===== src/rtl/imem_boot_loader.sv =====
// Boot loader: streams a program image into instruction memory, then holds the
// CPU in reset for RESET_HOLD cycles before releasing it.
module imem_boot_loader #(
    parameter int unsigned ADDR_WIDTH = 8,
    parameter int unsigned DATA_WIDTH = 32,
    parameter int unsigned RESET_HOLD = 4
) (
    input  logic                  clock,
    input  logic                  reset,
    input  logic                  s_valid,
    output logic                  s_ready,
    input  logic [DATA_WIDTH-1:0] s_data,
    input  logic                  s_last,
    output logic                  imem_we,
    output logic [ADDR_WIDTH-1:0] imem_addr,
    output logic [DATA_WIDTH-1:0] imem_wdata,
    output logic                  cpu_reset_n,
    output logic                  busy,
    output logic                  done,
    output logic                  overflow_err,
    output logic [ADDR_WIDTH:0]   word_count
);

    localparam int unsigned HOLD_W = (RESET_HOLD < 2) ? 1 : $clog2(RESET_HOLD);
    localparam logic [ADDR_WIDTH-1:0] LAST_ADDR = '1;

    typedef enum logic [2:0] {
        IDLE  = 3'd0,
        LOAD  = 3'd1,
        HOLD  = 3'd2,
        RUN   = 3'd3,
        ERROR = 3'd4
    } state_t;

    state_t                state;
    logic [ADDR_WIDTH-1:0] ptr;
    logic [HOLD_W-1:0]     hold_cnt;
    logic                  handshake;

    // Ready is a pure decode of the registered state, so it never depends on s_valid.
    assign s_ready   = (state == LOAD);
    assign handshake = s_valid & s_ready;

    always_ff @(posedge clock) begin
        if (reset) begin
            state        <= IDLE;
            ptr          <= '0;
            hold_cnt     <= '0;
            imem_we      <= 1'b0;
            imem_addr    <= '0;
            imem_wdata   <= '0;
            cpu_reset_n  <= 1'b0;
            busy         <= 1'b0;
            done         <= 1'b0;
            overflow_err <= 1'b0;
            word_count   <= '0;
        end else begin
            imem_we <= 1'b0;
            case (state)
                IDLE: begin
                    state <= LOAD;
                    busy  <= 1'b1;
                end
                LOAD: begin
                    if (handshake) begin
                        imem_we    <= 1'b1;
                        imem_addr  <= ptr;
                        imem_wdata <= s_data;
                        ptr        <= ptr + 1'b1;
                        word_count <= word_count + 1'b1;
                        // A last word at the top address is a legal full image.
                        if (s_last) begin
                            state <= HOLD;
                        end else if (ptr == LAST_ADDR) begin
                            state        <= ERROR;
                            overflow_err <= 1'b1;
                            busy         <= 1'b0;
                        end
                    end
                end
                HOLD: begin
                    if (hold_cnt == HOLD_W'(RESET_HOLD - 1)) begin
                        state       <= RUN;
                        busy        <= 1'b0;
                        done        <= 1'b1;
                        cpu_reset_n <= 1'b1;
                    end else begin
                        hold_cnt <= hold_cnt + 1'b1;
                    end
                end
                RUN, ERROR: begin
                    state <= state;
                end
                default: begin
                    state <= IDLE;
                end
            endcase
        end
    end

endmodule

===== config.mk =====
export PLATFORM = ihp-sg13g2
export DESIGN_NAME = imem_boot_loader
export DESIGN_NICKNAME = d
export VERILOG_FILES = /design/src/rtl/imem_boot_loader.sv
export SDC_FILE = /design/constraint.sdc
export NUM_CORES = 1
export LEC_CHECK = 0
export BUFFER_PORTS_ARGS = -buffer_cell sg13g2_buf_2
export CAP_MARGIN = 40
export CORE_ASPECT_RATIO = 0.5
export CORE_MARGIN = 25
export CORE_UTILIZATION = 40
export DETAILED_ROUTE_END_ITERATION = 12
export SLEW_MARGIN = 40
export SYNTH_ARGS = -nofsm -noshare
export SYNTH_HDL_FRONTEND = slang
export SYNTH_SLANG_ARGS = --single-unit

===== constraint.sdc =====
create_clock -name clock -period 2.6 [get_ports clock]
set_input_delay 0.13 -clock clock [delete_from_list [all_inputs] [get_ports clock]]
set_output_delay 0.13 -clock clock [all_outputs]
set_load 0.02 [all_outputs]

==> results.toml, run 1 <==
[layout]
area_growth_pct = 44.8
final_instance_count_without_filler_cells = 529
antenna-diode-count = 0
num-nets-final = 553
num-fill-cells = 691
sequential_cell_area_um2 = 3230
multiInputGateArea_um2 = 1990
layout-drive-gt1-share = 0.223

[setup_path]
end_kind = "register"
critical_path.max_fanout = 8
rr_startpoint = "state[0]$_SDFFE_PP0P_"
nature_of_the_critical_path_startpoint = "register"
timing.critical_path.arrival_ps = 1550
criticalPathCategory = "register to register"
cp.required_ps = 2760
start_point_of_the_critical_path = "state[0]$_SDFFE_PP0P_"

[global_routing]
grt_first_pass_wirelength_um = 18100
grt_max_degree = 17
groute.layer.metal2.usage = 0.150
grt_use_total = 0.0568
grt.metal3_usage = 0.0846
grt_most_used_layer = "Metal2"
global_route.overflow_total = 0
metal4_demand_to_capacity_share_in_global_routing = 0
antenna_found_initial = 0
grt_pass1_vias = 2709

[sta]
finalSetupTns_ps = 0
final.period_utilization = 0.533
min_period_ps = 1390
slew_viols_final = 0
final_critical_path_setup_slack_ps = 1210
timing.fmax_mhz = 722
worst_slew_pin_slew_ps = 284
fin_worst_skew_ps = 5.72
rsz_0062_raised_after_global_routing = "false"
timing.max_slew.rel_slack = 0.887
pins_over_their_fanout_limit = 1
timing_hold_violations_final = 0
setup_violations = 0

[worst_hold_path]
holdCritStartpoint = "s_data[0]"
hold_path.class = "primary input to register"

[detailed_routing]
route.antenna.remaining_nets = 0
metal4WireLength_um = 56
viasPerCell = 4.92
drt_first_pass_iters = 4
routed_wirelength_um = 11900
iteration_0_drc_markers = 125
wl_metal2_um = 7040
post-route-drc-count = 0
vias = 2602
metal3WireLength_um = 4830
wl_per_cell_um = 22.6

[placed_design]
place.detailed.hpwl_um = 9260
buffer_ports.inserted = 90
finalWeightedCongestion = 0.511
numPlacedInstances = 474
detailedPlace.worstSlack_ps = 1200

[floorplan]
chipHeight_um = 133
die-area_um2 = 28700
floorplan.core_area_um2 = 13100
std_cell_rows = 21
starting_density = 0.420
top_level_ports = 91
n_tap_cell = 0
chipWidth_um = 216

[cts]
cts-root-buf = "sg13g2_buf_8"
post_cts.resized_instances = 0
insertion_delay_ps = 290
max-clock-path-buffers = 2
cts.htree.levels = 4
cts_tree = "done"
inserted_clock_buffers = 17
tritoncts_num_sinks = 66
worst_setup_hold_path_clk_slew_ps = 30
post-cts-setup-buffer-count = 0

[synth]
ys_top_cells_by_area = "sg13g2_dfrbpq_1 59%, sg13g2_nand2_1 11%, sg13g2_a21oi_1 7.9%, sg13g2_xnor2_1 3.2%, sg13g2_nor2_1 2.9%"
yosys.cell_types.count = 33
synth.cells.most_frequent = "84 x sg13g2_nand2_1, 66 x sg13g2_dfrbpq_1, 48 x sg13g2_a21oi_1, 22 x sg13g2_nor2_1, 12 x sg13g2_xnor2_1"
ys.flop_type = "sg13g2_dfrbpq_1"
synth_seq_area_share = 0.588
synth_top_area_frac = 0.588
synth-seq-cells = 66
yosys_warning_count = 1
mean_instance_size_in_the_synthesized_netlist_um2 = 17.6
syn-cell-area_um2 = 5500
synthesis.instances = 313
synth.largest_area_cell = "sg13g2_dfrbpq_1"
yosysMostFrequentCell = "sg13g2_nand2_1"

[pwr]
cellPowerDensity_nw_per_um2 = 365
share_clk_of_total_power = 0.449
internal-power_w = 0.00243
power.combinational.fraction = 0.060
p_sw_w = 0.000484
leakage_nw = 374
worst_ir_drop_vdd_v = 0.00327
seqPwrFrac = 0.491
swShare = 0.166

[flow_run]
max_cap_violations = 0

[run_status]
failing_checks = "max-fanout violations"
status = "complete, but fails checks"
==> routing by layer <==
metal / vias up / share of wire
Metal3: 19 / 0.40
Metal5: - / 0.00017
Metal2: 1137 / 0.59
Metal4: 2 / 0.0047
Metal1: 1444 / -
==> logic make-up after synthesis <==
| kind of cell | after synthesis | synth area share |
|---|---|---|
| and+or+nand+nor | 148 | 0.226 |
| AOI/OAI and AO/OA | 54 | 0.0903 |
| other | 1 | 0.00132 |
| buffers and inverters | 27 | 0.0488 |
| muxes | 1 | 0.00363 |
| xor gates and xnor gates | 16 | 0.0422 |
| DFF | 66 | 0.588 |
==> power by group through the flow <==
stage | clock [W] | sequential, W | combinational [W]
after detailed placement | 0 | 0.00144 | 0.000152
after floorplan | 0 | 0.00145 | 0.0000767
after global routing | 0.00138 | 0.00143 | 0.000193
final | 0.00131 | 0.00143 | 0.000173
after CTS | 0.00133 | 0.00143 | 0.000170
after global placement | 0 | 0.00144 | 0.000151
==> layout by cell type, fill, tap and decap left out, types with 5 or more instances in the layout <==
| master | netlist | routed |
|---|---|---|
| sg13g2_a21oi_1 | 48 | 48 |
| sg13g2_buf_1 | 9 | 27 |
| sg13g2_buf_16 | 1 | 16 |
| sg13g2_buf_2 | 8 | 90 |
| sg13g2_dfrbpq_1 | 66 | 66 |
| sg13g2_dlygate4sd3_1 | 0 | 24 |
| sg13g2_inv_1 | 6 | 20 |
| sg13g2_nand2_1 | 84 | 84 |
| sg13g2_nand3_1 | 8 | 8 |
| sg13g2_nand4_1 | 5 | 5 |
| sg13g2_nor2_1 | 22 | 22 |
| sg13g2_nor3_1 | 6 | 6 |
| sg13g2_nor4_1 | 5 | 5 |
| sg13g2_tiehi | 1 | 66 |
| sg13g2_xnor2_1 | 12 | 12 |
==> flip-flops by register name (all words and copies together) (netlist names) <==
| signal | flops |
|---|---|
| busy | 1 |
| imem_addr | 8 |
| hold_cnt | 2 |
| word_count | 9 |
| state | 3 |
| imem_wdata | 32 |
| done | 1 |
| ptr | 8 |
| imem_we | 1 |
| overflow_err | 1 |
==> metrics by stage <==
step                       util  instance area, um2  hold WS, ps  total power [W]
after floorplan               -                5970          236          0.00153
after global placement    0.515                6750          280          0.00159
after detailed placement  0.515                6750          289          0.00159
after CTS                 0.602                7890        0.195          0.00293
after global routing      0.608                7970         1.08          0.00301
final                     0.608                7970         11.9          0.00291
==> path summary, 6_finish.rpt <==
| kind | endpoint | slack (ps) | depth (start not counted) |
|---|---|---|---|
| max | imem_wdata[12]$_SDFFE_PP0P_ | 1210 | 7 |
| min | imem_wdata[0]$_SDFFE_PP0P_ | 10 | 3 |
| max reg2reg | imem_wdata[12]$_SDFFE_PP0P_ | 1210 | 7 |
| min reg2reg | overflow_err$_SDFFE_PP0P_ | 290 | 2 |
==> critical path, cell delays in order, from the launching register on <==
cell and delay, ps:
sg13g2_dfrbpq_1 180, sg13g2_buf_1 160, sg13g2_nand2b_2 140, sg13g2_nor2_2 190, sg13g2_buf_1 220, sg13g2_buf_1 210
sg13g2_nand2_1 90, sg13g2_a21oi_1 80
==> repair_timing <==
item / 4_1_cts / 5_1_grt
setup endpoints to repair: 0 / 0
hold buffers: 19 / 5
hold endpoints to repair: 19 / 5
==> final cells by class <==
cell class / instances / share of cell area
clock inverter: 14 / 0.00956
multi-input combinational: 219 / 0.250
clock buffer: 17 / 0.0940
sequential: 66 / 0.406
timing repair buffer: 141 / 0.176
tie: 66 / 0.0601
inverter: 6 / 0.00410
Note: power is estimated with default switching activity, not from simulation.
==> run 2: changes to the inputs <==
==> constraint.sdc (replaced) <==
create_clock -name clock -period 1.3 [get_ports clock]
set_input_delay 0.065 -clock clock [delete_from_list [all_inputs] [get_ports clock]]
set_output_delay 0.065 -clock clock [all_outputs]
set_load 0.02 [all_outputs]
==> run 2 against run 1 <==
  * The flow still finishes with violations (max-fanout violations)
  * Final area up 2.4%
  * Non-clock buffer count up 11
  * First-iteration DRC count down 37%
  * Power up 100%
  * Setup slack worse by 1100 ps
  * Critical path depth down 3
  * Hold slack better by 24 ps
==> results.toml, run 2 (synthesis results as in run 1) <==
[global_routing]
global_route.overflow_total = 0
grt_first_pass_wirelength_um = 18000
antenna_found_initial = 0
grt_max_degree = 17
grt_use_total = 0.0561
grt_pass1_vias = 2717

[detailed_routing]
drt_first_pass_iters = 4
routed_wirelength_um = 11700
metal4WireLength_um = 45
wl_metal2_um = 6900
vias = 2595
wl_per_cell_um = 21.7
viasPerCell = 4.81
metal3WireLength_um = 4760
route.antenna.remaining_nets = 0
post-route-drc-count = 0
top_layer_used = "Metal4"
iteration_0_drc_markers = 79

[layout]
num-nets-final = 564
antenna-diode-count = 0
max_ffs_per_register = 32
finalCoreUtilization = 0.623
num-fill-cells = 686
most_used_cells_in_the_layout_excluding_fill_and_tap_cells = "94 x sg13g2_buf_2, 84 x sg13g2_nand2_1, 66 x sg13g2_dfrbpq_1, 66 x sg13g2_tiehi, 48 x sg13g2_a21oi_1"
layout.cells.most_common = "sg13g2_buf_2"
layout-drive-gt1-share = 0.230
largestRegisters = "imem_wdata (32), word_count (9)"
registers.top_by_ff_count = "imem_wdata"
area_growth_pct = 48.3

[run_status]
status = "complete, but fails checks"
failing_checks = "max-fanout violations"

[cts]
post_cts.resized_instances = 0
worst_setup_hold_path_clk_slew_ps = 30
cts-root-buf = "sg13g2_buf_8"
cts.htree.levels = 4
max-clock-path-buffers = 2
tritoncts_num_sinks = 66
inserted_clock_buffers = 17
insertion_delay_ps = 290
cts_tree = "done"

[worst_hold_path]
min_delay_worst_endpoint = "busy$_SDFFE_PP0P_"
hold_path.class = "primary input to register"
holdCritStartpoint = "s_last"
worstHoldPathCells = 3

[sta]
final_critical_path_setup_slack_ps = 141
min_period_ps = 1160
slew_viols_final = 0
timing_hold_violations_final = 0
final.period_utilization = 0.892
timing.max_slew.rel_slack = 0.887
timing.fmax_mhz = 863
worst_slew_pin_slew_ps = 284
finalSetupTns_ps = 0
rsz_0062_raised_after_global_routing = "false"
setup_violations = 0
pins_over_their_fanout_limit = 1
fin_worst_skew_ps = 6.90

[setup_path]
critical_path.slowest_cell = "sg13g2_dfrbpq_1"
cp.required_ps = 1240
nature_of_the_critical_path_startpoint = "register"
timing.reg2reg.setup_slack_ps = 180
timing.critical_path.arrival_ps = 1090
critical_path.max_fanout = 7
worstPathCellList = "nand2b_2 > buf_1 > nor2_1 > buf_2"
reg2reg_depth = 6
critical_path.n_buffers_inverters = 2
timing.critical_path.slowest_cell_delay_ps = 230
crit-reg2reg-capture = "imem_wdata[5]$_SDFFE_PP0P_"
end_kind = "output pin"
criticalPathCategory = "register to output pin"
cpLargestDelayFamily = "simple AND/OR/NAND/NOR gates"
rr_startpoint = "state[1]$_SDFFE_PP0P_"

[pwr]
cellPowerDensity_nw_per_um2 = 716
leakage_nw = 365
worst_ir_drop_vdd_v = 0.0111

[flow_run]
max_cap_violations = 0

[floorplan]
starting_density = 0.420
die-area_um2 = 28700
floorplan.core_area_um2 = 13100
chipHeight_um = 133
n_tap_cell = 0
top_level_ports = 91
std_cell_rows = 21
chipWidth_um = 216

[placed_design]
buffer_ports.inserted = 90
detailedPlace.worstSlack_ps = 189
finalWeightedCongestion = 0.510
place.detailed.hpwl_um = 8960
==> run 2: final cells by class <==
class | instances | area, um2 | area share
Tie cell | 66 | 479 | 0.0587
Timing Repair Buffer | 152 | 1600 | 0.196
Sequential cell | 66 | 3230 | 0.396
Inverter | 6 | 32.7 | 0.00400
Multi-Input combinational cell | 219 | 1990 | 0.244
Clock inverter | 14 | 76.2 | 0.00934
Clock buffer | 17 | 749 | 0.0918
==> run 2: timing repair <==
item | in CTS | in global routing
endpoints found under the hold margin | 34 | 0
hold buffers | 33 | 0
setup buffers | 0 | 0
==> run 2: power breakdown <==
part / switching (W) / internal (W)
logic: 0.000197 / 0.000173
clock network: 0.000744 / 0.00187
registers: 0.0000253 / 0.00283
total: 0.000966 / 0.00488
==> run 2: worst max path at each step <==
stage	start	cells after the start	slack, ps	endpoint
floorplan	state[2]$_SDFFE_PP0P_	6	310	word_count[8]$_SDFFE_PP0P_
global placement	s_valid	7	230	imem_wdata[29]$_SDFFE_PP0P_
detailed placement	state[1]$_SDFFE_PP0P_	5	190	imem_wdata[27]$_SDFFE_PP0P_
CTS	state[1]$_SDFFE_PP0P_	4	120	s_ready
global route	state[1]$_SDFFE_PP0P_	4	50	s_ready
finish	state[1]$_SDFFE_PP0P_	4	140	s_ready
==> run 2: per-stage QoR <==
step                instance area [um2]  hold WS [ps]  power [W]  cells
CTS                                8160          25.5    0.00589    540
floorplan                          5970           171    0.00306    378
detailed placement                 6800           239    0.00319    476
global placement                   6800           235    0.00319    476
finish                             8160          35.5    0.00584    540
global route                       8160          38.0    0.00603    540
==> run 2: tightest hold or removal path: stages <==
cell and delay [ps]:
sg13g2_buf_2 80, sg13g2_nor2_1 60, sg13g2_a21oi_1 60
==> run 2: layer usage <==
layer,vias to the layer above,global-route usage
Metal1,1462,-
Metal3,10,0.0859
Metal2,1123,0.145
Metal5,-,0
Metal4,0,0
==> run 3: changes to the inputs <==
--- a/config.mk
+++ b/config.mk
@@ -5,12 +5,12 @@
 export SDC_FILE = /design/constraint.sdc
 export NUM_CORES = 1
 export LEC_CHECK = 0
-export BUFFER_PORTS_ARGS = -buffer_cell sg13g2_buf_2
 export CAP_MARGIN = 40
 export CORE_ASPECT_RATIO = 0.5
 export CORE_MARGIN = 25
 export CORE_UTILIZATION = 40
 export DETAILED_ROUTE_END_ITERATION = 12
+export DONT_BUFFER_PORTS = 1
 export SLEW_MARGIN = 40
 export SYNTH_ARGS = -nofsm -noshare
 export SYNTH_HDL_FRONTEND = slang
==> run 3 against run 2 <==
  * The flow still finishes with violations (max-fanout violations)
  * Sequential power grew 1%
  * Die area is the same
  * Sequential cell count is the same
  * Hold slack lost 3.6 ps
  * Clock-buffer cell count is the same
  * Power shrank 0.43%
  * First-iteration DRC count grew 63%
  * Critical path depth grew 2
  * Final cell count shrank 12%
  * Wire length grew 6.3%
==> results.toml, run 3 (synthesis results as in run 1) <==
[run_status]
status = "complete, but fails checks"
failing_checks = "max-fanout violations"

[setup_path]
critical_path.max_fanout = 5
timing.reg2reg.setup_slack_ps = 40
timing.critical_path.arrival_ps = 1430
end_kind = "register"
criticalPathCategory = "register to register"
cp.required_ps = 1470
nature_of_the_critical_path_startpoint = "register"

[placed_design]
place.detailed.hpwl_um = 8600
finalWeightedCongestion = 0.511
placement.cell_area_um2 = 5930
buffer_ports.inserted = 0
numPlacedInstances = 380

[cts]
insertion_delay_ps = 290
tritoncts_num_sinks = 66
worst_setup_hold_path_clk_slew_ps = 30
cts_tree = "done"
cts.htree.levels = 4
inserted_clock_buffers = 17
cts-root-buf = "sg13g2_buf_8"
max-clock-path-buffers = 2

[flow_run]
max_cap_violations = 0

[floorplan]
starting_density = 0.420
n_tap_cell = 0
die-area_um2 = 28700
chipWidth_um = 216
chipHeight_um = 133
floorplan.core_area_um2 = 13100
top_level_ports = 91
std_cell_rows = 21

[sta]
timing_hold_violations_final = 0
timing.max_slew.rel_slack = 0.875
min_period_ps = 1260
fin_worst_skew_ps = 5.19
pins_over_their_fanout_limit = 1
final.period_utilization = 0.969
timing.fmax_mhz = 794
rsz_0062_raised_after_global_routing = "true"
worst_slew_pin_slew_ps = 313
slew_viols_final = 0
setup_violations = 0

[layout]
max_ffs_per_register = 32
post-route-cell-area_um2 = 7690
antenna-diode-count = 0
final_instance_count_without_filler_cells = 473
area_growth_pct = 39.7
registers.top_by_ff_count = "imem_wdata"
largestRegisters = "imem_wdata (32), word_count (9)"
finalCoreUtilization = 0.587
most_used_cells_in_the_layout_excluding_fill_and_tap_cells = "84 x sg13g2_nand2_1, 66 x sg13g2_dfrbpq_1, 66 x sg13g2_tiehi"
layout-drive-gt1-share = 0.0825
num-nets-final = 497
layout.cells.most_common = "sg13g2_nand2_1"

[detailed_routing]
drt_first_pass_iters = 4
post-route-drc-count = 0
wl_per_cell_um = 26.3
iteration_0_drc_markers = 129
viasPerCell = 5.31
routed_wirelength_um = 12400
vias = 2512
route.antenna.remaining_nets = 0

[global_routing]
grt_pass1_vias = 2528
grt_first_pass_wirelength_um = 18400
antenna_found_initial = 0
global_route.overflow_total = 0
grt_max_degree = 51
grt_use_total = 0.0590

[worst_hold_path]
hold_path.class = "primary input to register"

[pwr]
p_total_w = 0.00582
worst_ir_drop_vdd_v = 0.0166
leakage_nw = 393
cellPowerDensity_nw_per_um2 = 757
==> run 3: cell count changes in the layout (fill, tap and decap cells not counted) <==
cell,delta
sg13g2_buf_8,-1
sg13g2_buf_4,+5
sg13g2_nor2_1,-1
sg13g2_dlygate4sd3_1,+17
sg13g2_nor2_2,+1
sg13g2_buf_1,+2
sg13g2_buf_2,-90
==> run 3: critical path, cell delays in order, from the launching register on <==
cell and delay (ps):
sg13g2_dfrbpq_1 200, sg13g2_nor2b_2 140, sg13g2_buf_4 130, sg13g2_nand4_1 130
sg13g2_xor2_1 120, sg13g2_nor2_1 60, sg13g2_dlygate4sd3_1 370
==> run 3: stage by stage <==
| step | worst slack, ps | hold WS (ps) | setup TNS, ps |
|---|---|---|---|
| 2_1_floorplan | 315 | 171 | 0 |
| 3_3_place_gp | 243 | 152 | 0 |
| 3_5_place_dp | 211 | 153 | 0 |
| 4_1_cts | 14.7 | 20.0 | 0 |
| 5_1_grt | -32.5 | 32.6 | -34.9 |
| 6_report | 39.9 | 31.9 | 0 |
==> run 3: repair_timing <==
item / 4_1_cts / 5_1_grt
hold buffers: 50 / 0
endpoints found under the setup margin: 0 / 9
setup buffers: 0 / 3
hold endpoints to repair: 66 / 0
gates resized for setup: 0 / 7
==> run 3: area by class of cell <==
cell class                      count  area, um2
Fill cell                         680       5420
Tie cell                           66        479
Timing Repair Buffer               85       1120
Inverter                            6       32.7
Sequential cell                    66       3230
Multi-Input combinational cell    219       2000
Clock buffer                       17        749
Clock inverter                     14       76.2
==> run 3: power by group <==
part,switching [W],internal (W)
Sequential,0.0000631,0.00283
Combinational,0.000153,0.000142
Clock,0.000755,0.00187
Total,0.000972,0.00485
==> run 3: final timing paths <==
path	from	endpoint	cells past startpoint
worst min register to register	ptr[2]$_SDFFE_PP0P_	imem_addr[2]$_SDFFE_PP0P_	2
worst max register to register	state[0]$_SDFFE_PP0P_	ptr[2]$_SDFFE_PP0P_	6
worst min-delay path	s_valid	word_count[5]$_SDFFE_PP0P_	4
worst max-delay path	state[0]$_SDFFE_PP0P_	ptr[2]$_SDFFE_PP0P_	6
==> run 3: layer usage <==
layer   share of wire  vias up  wire [um]  track usage
Metal5              0        -          0            0
Metal1              -     1336          -            -
Metal4          0.014        0        178            0
Metal2           0.59     1134       7340        0.156
Metal3           0.40       42       4930       0.0873
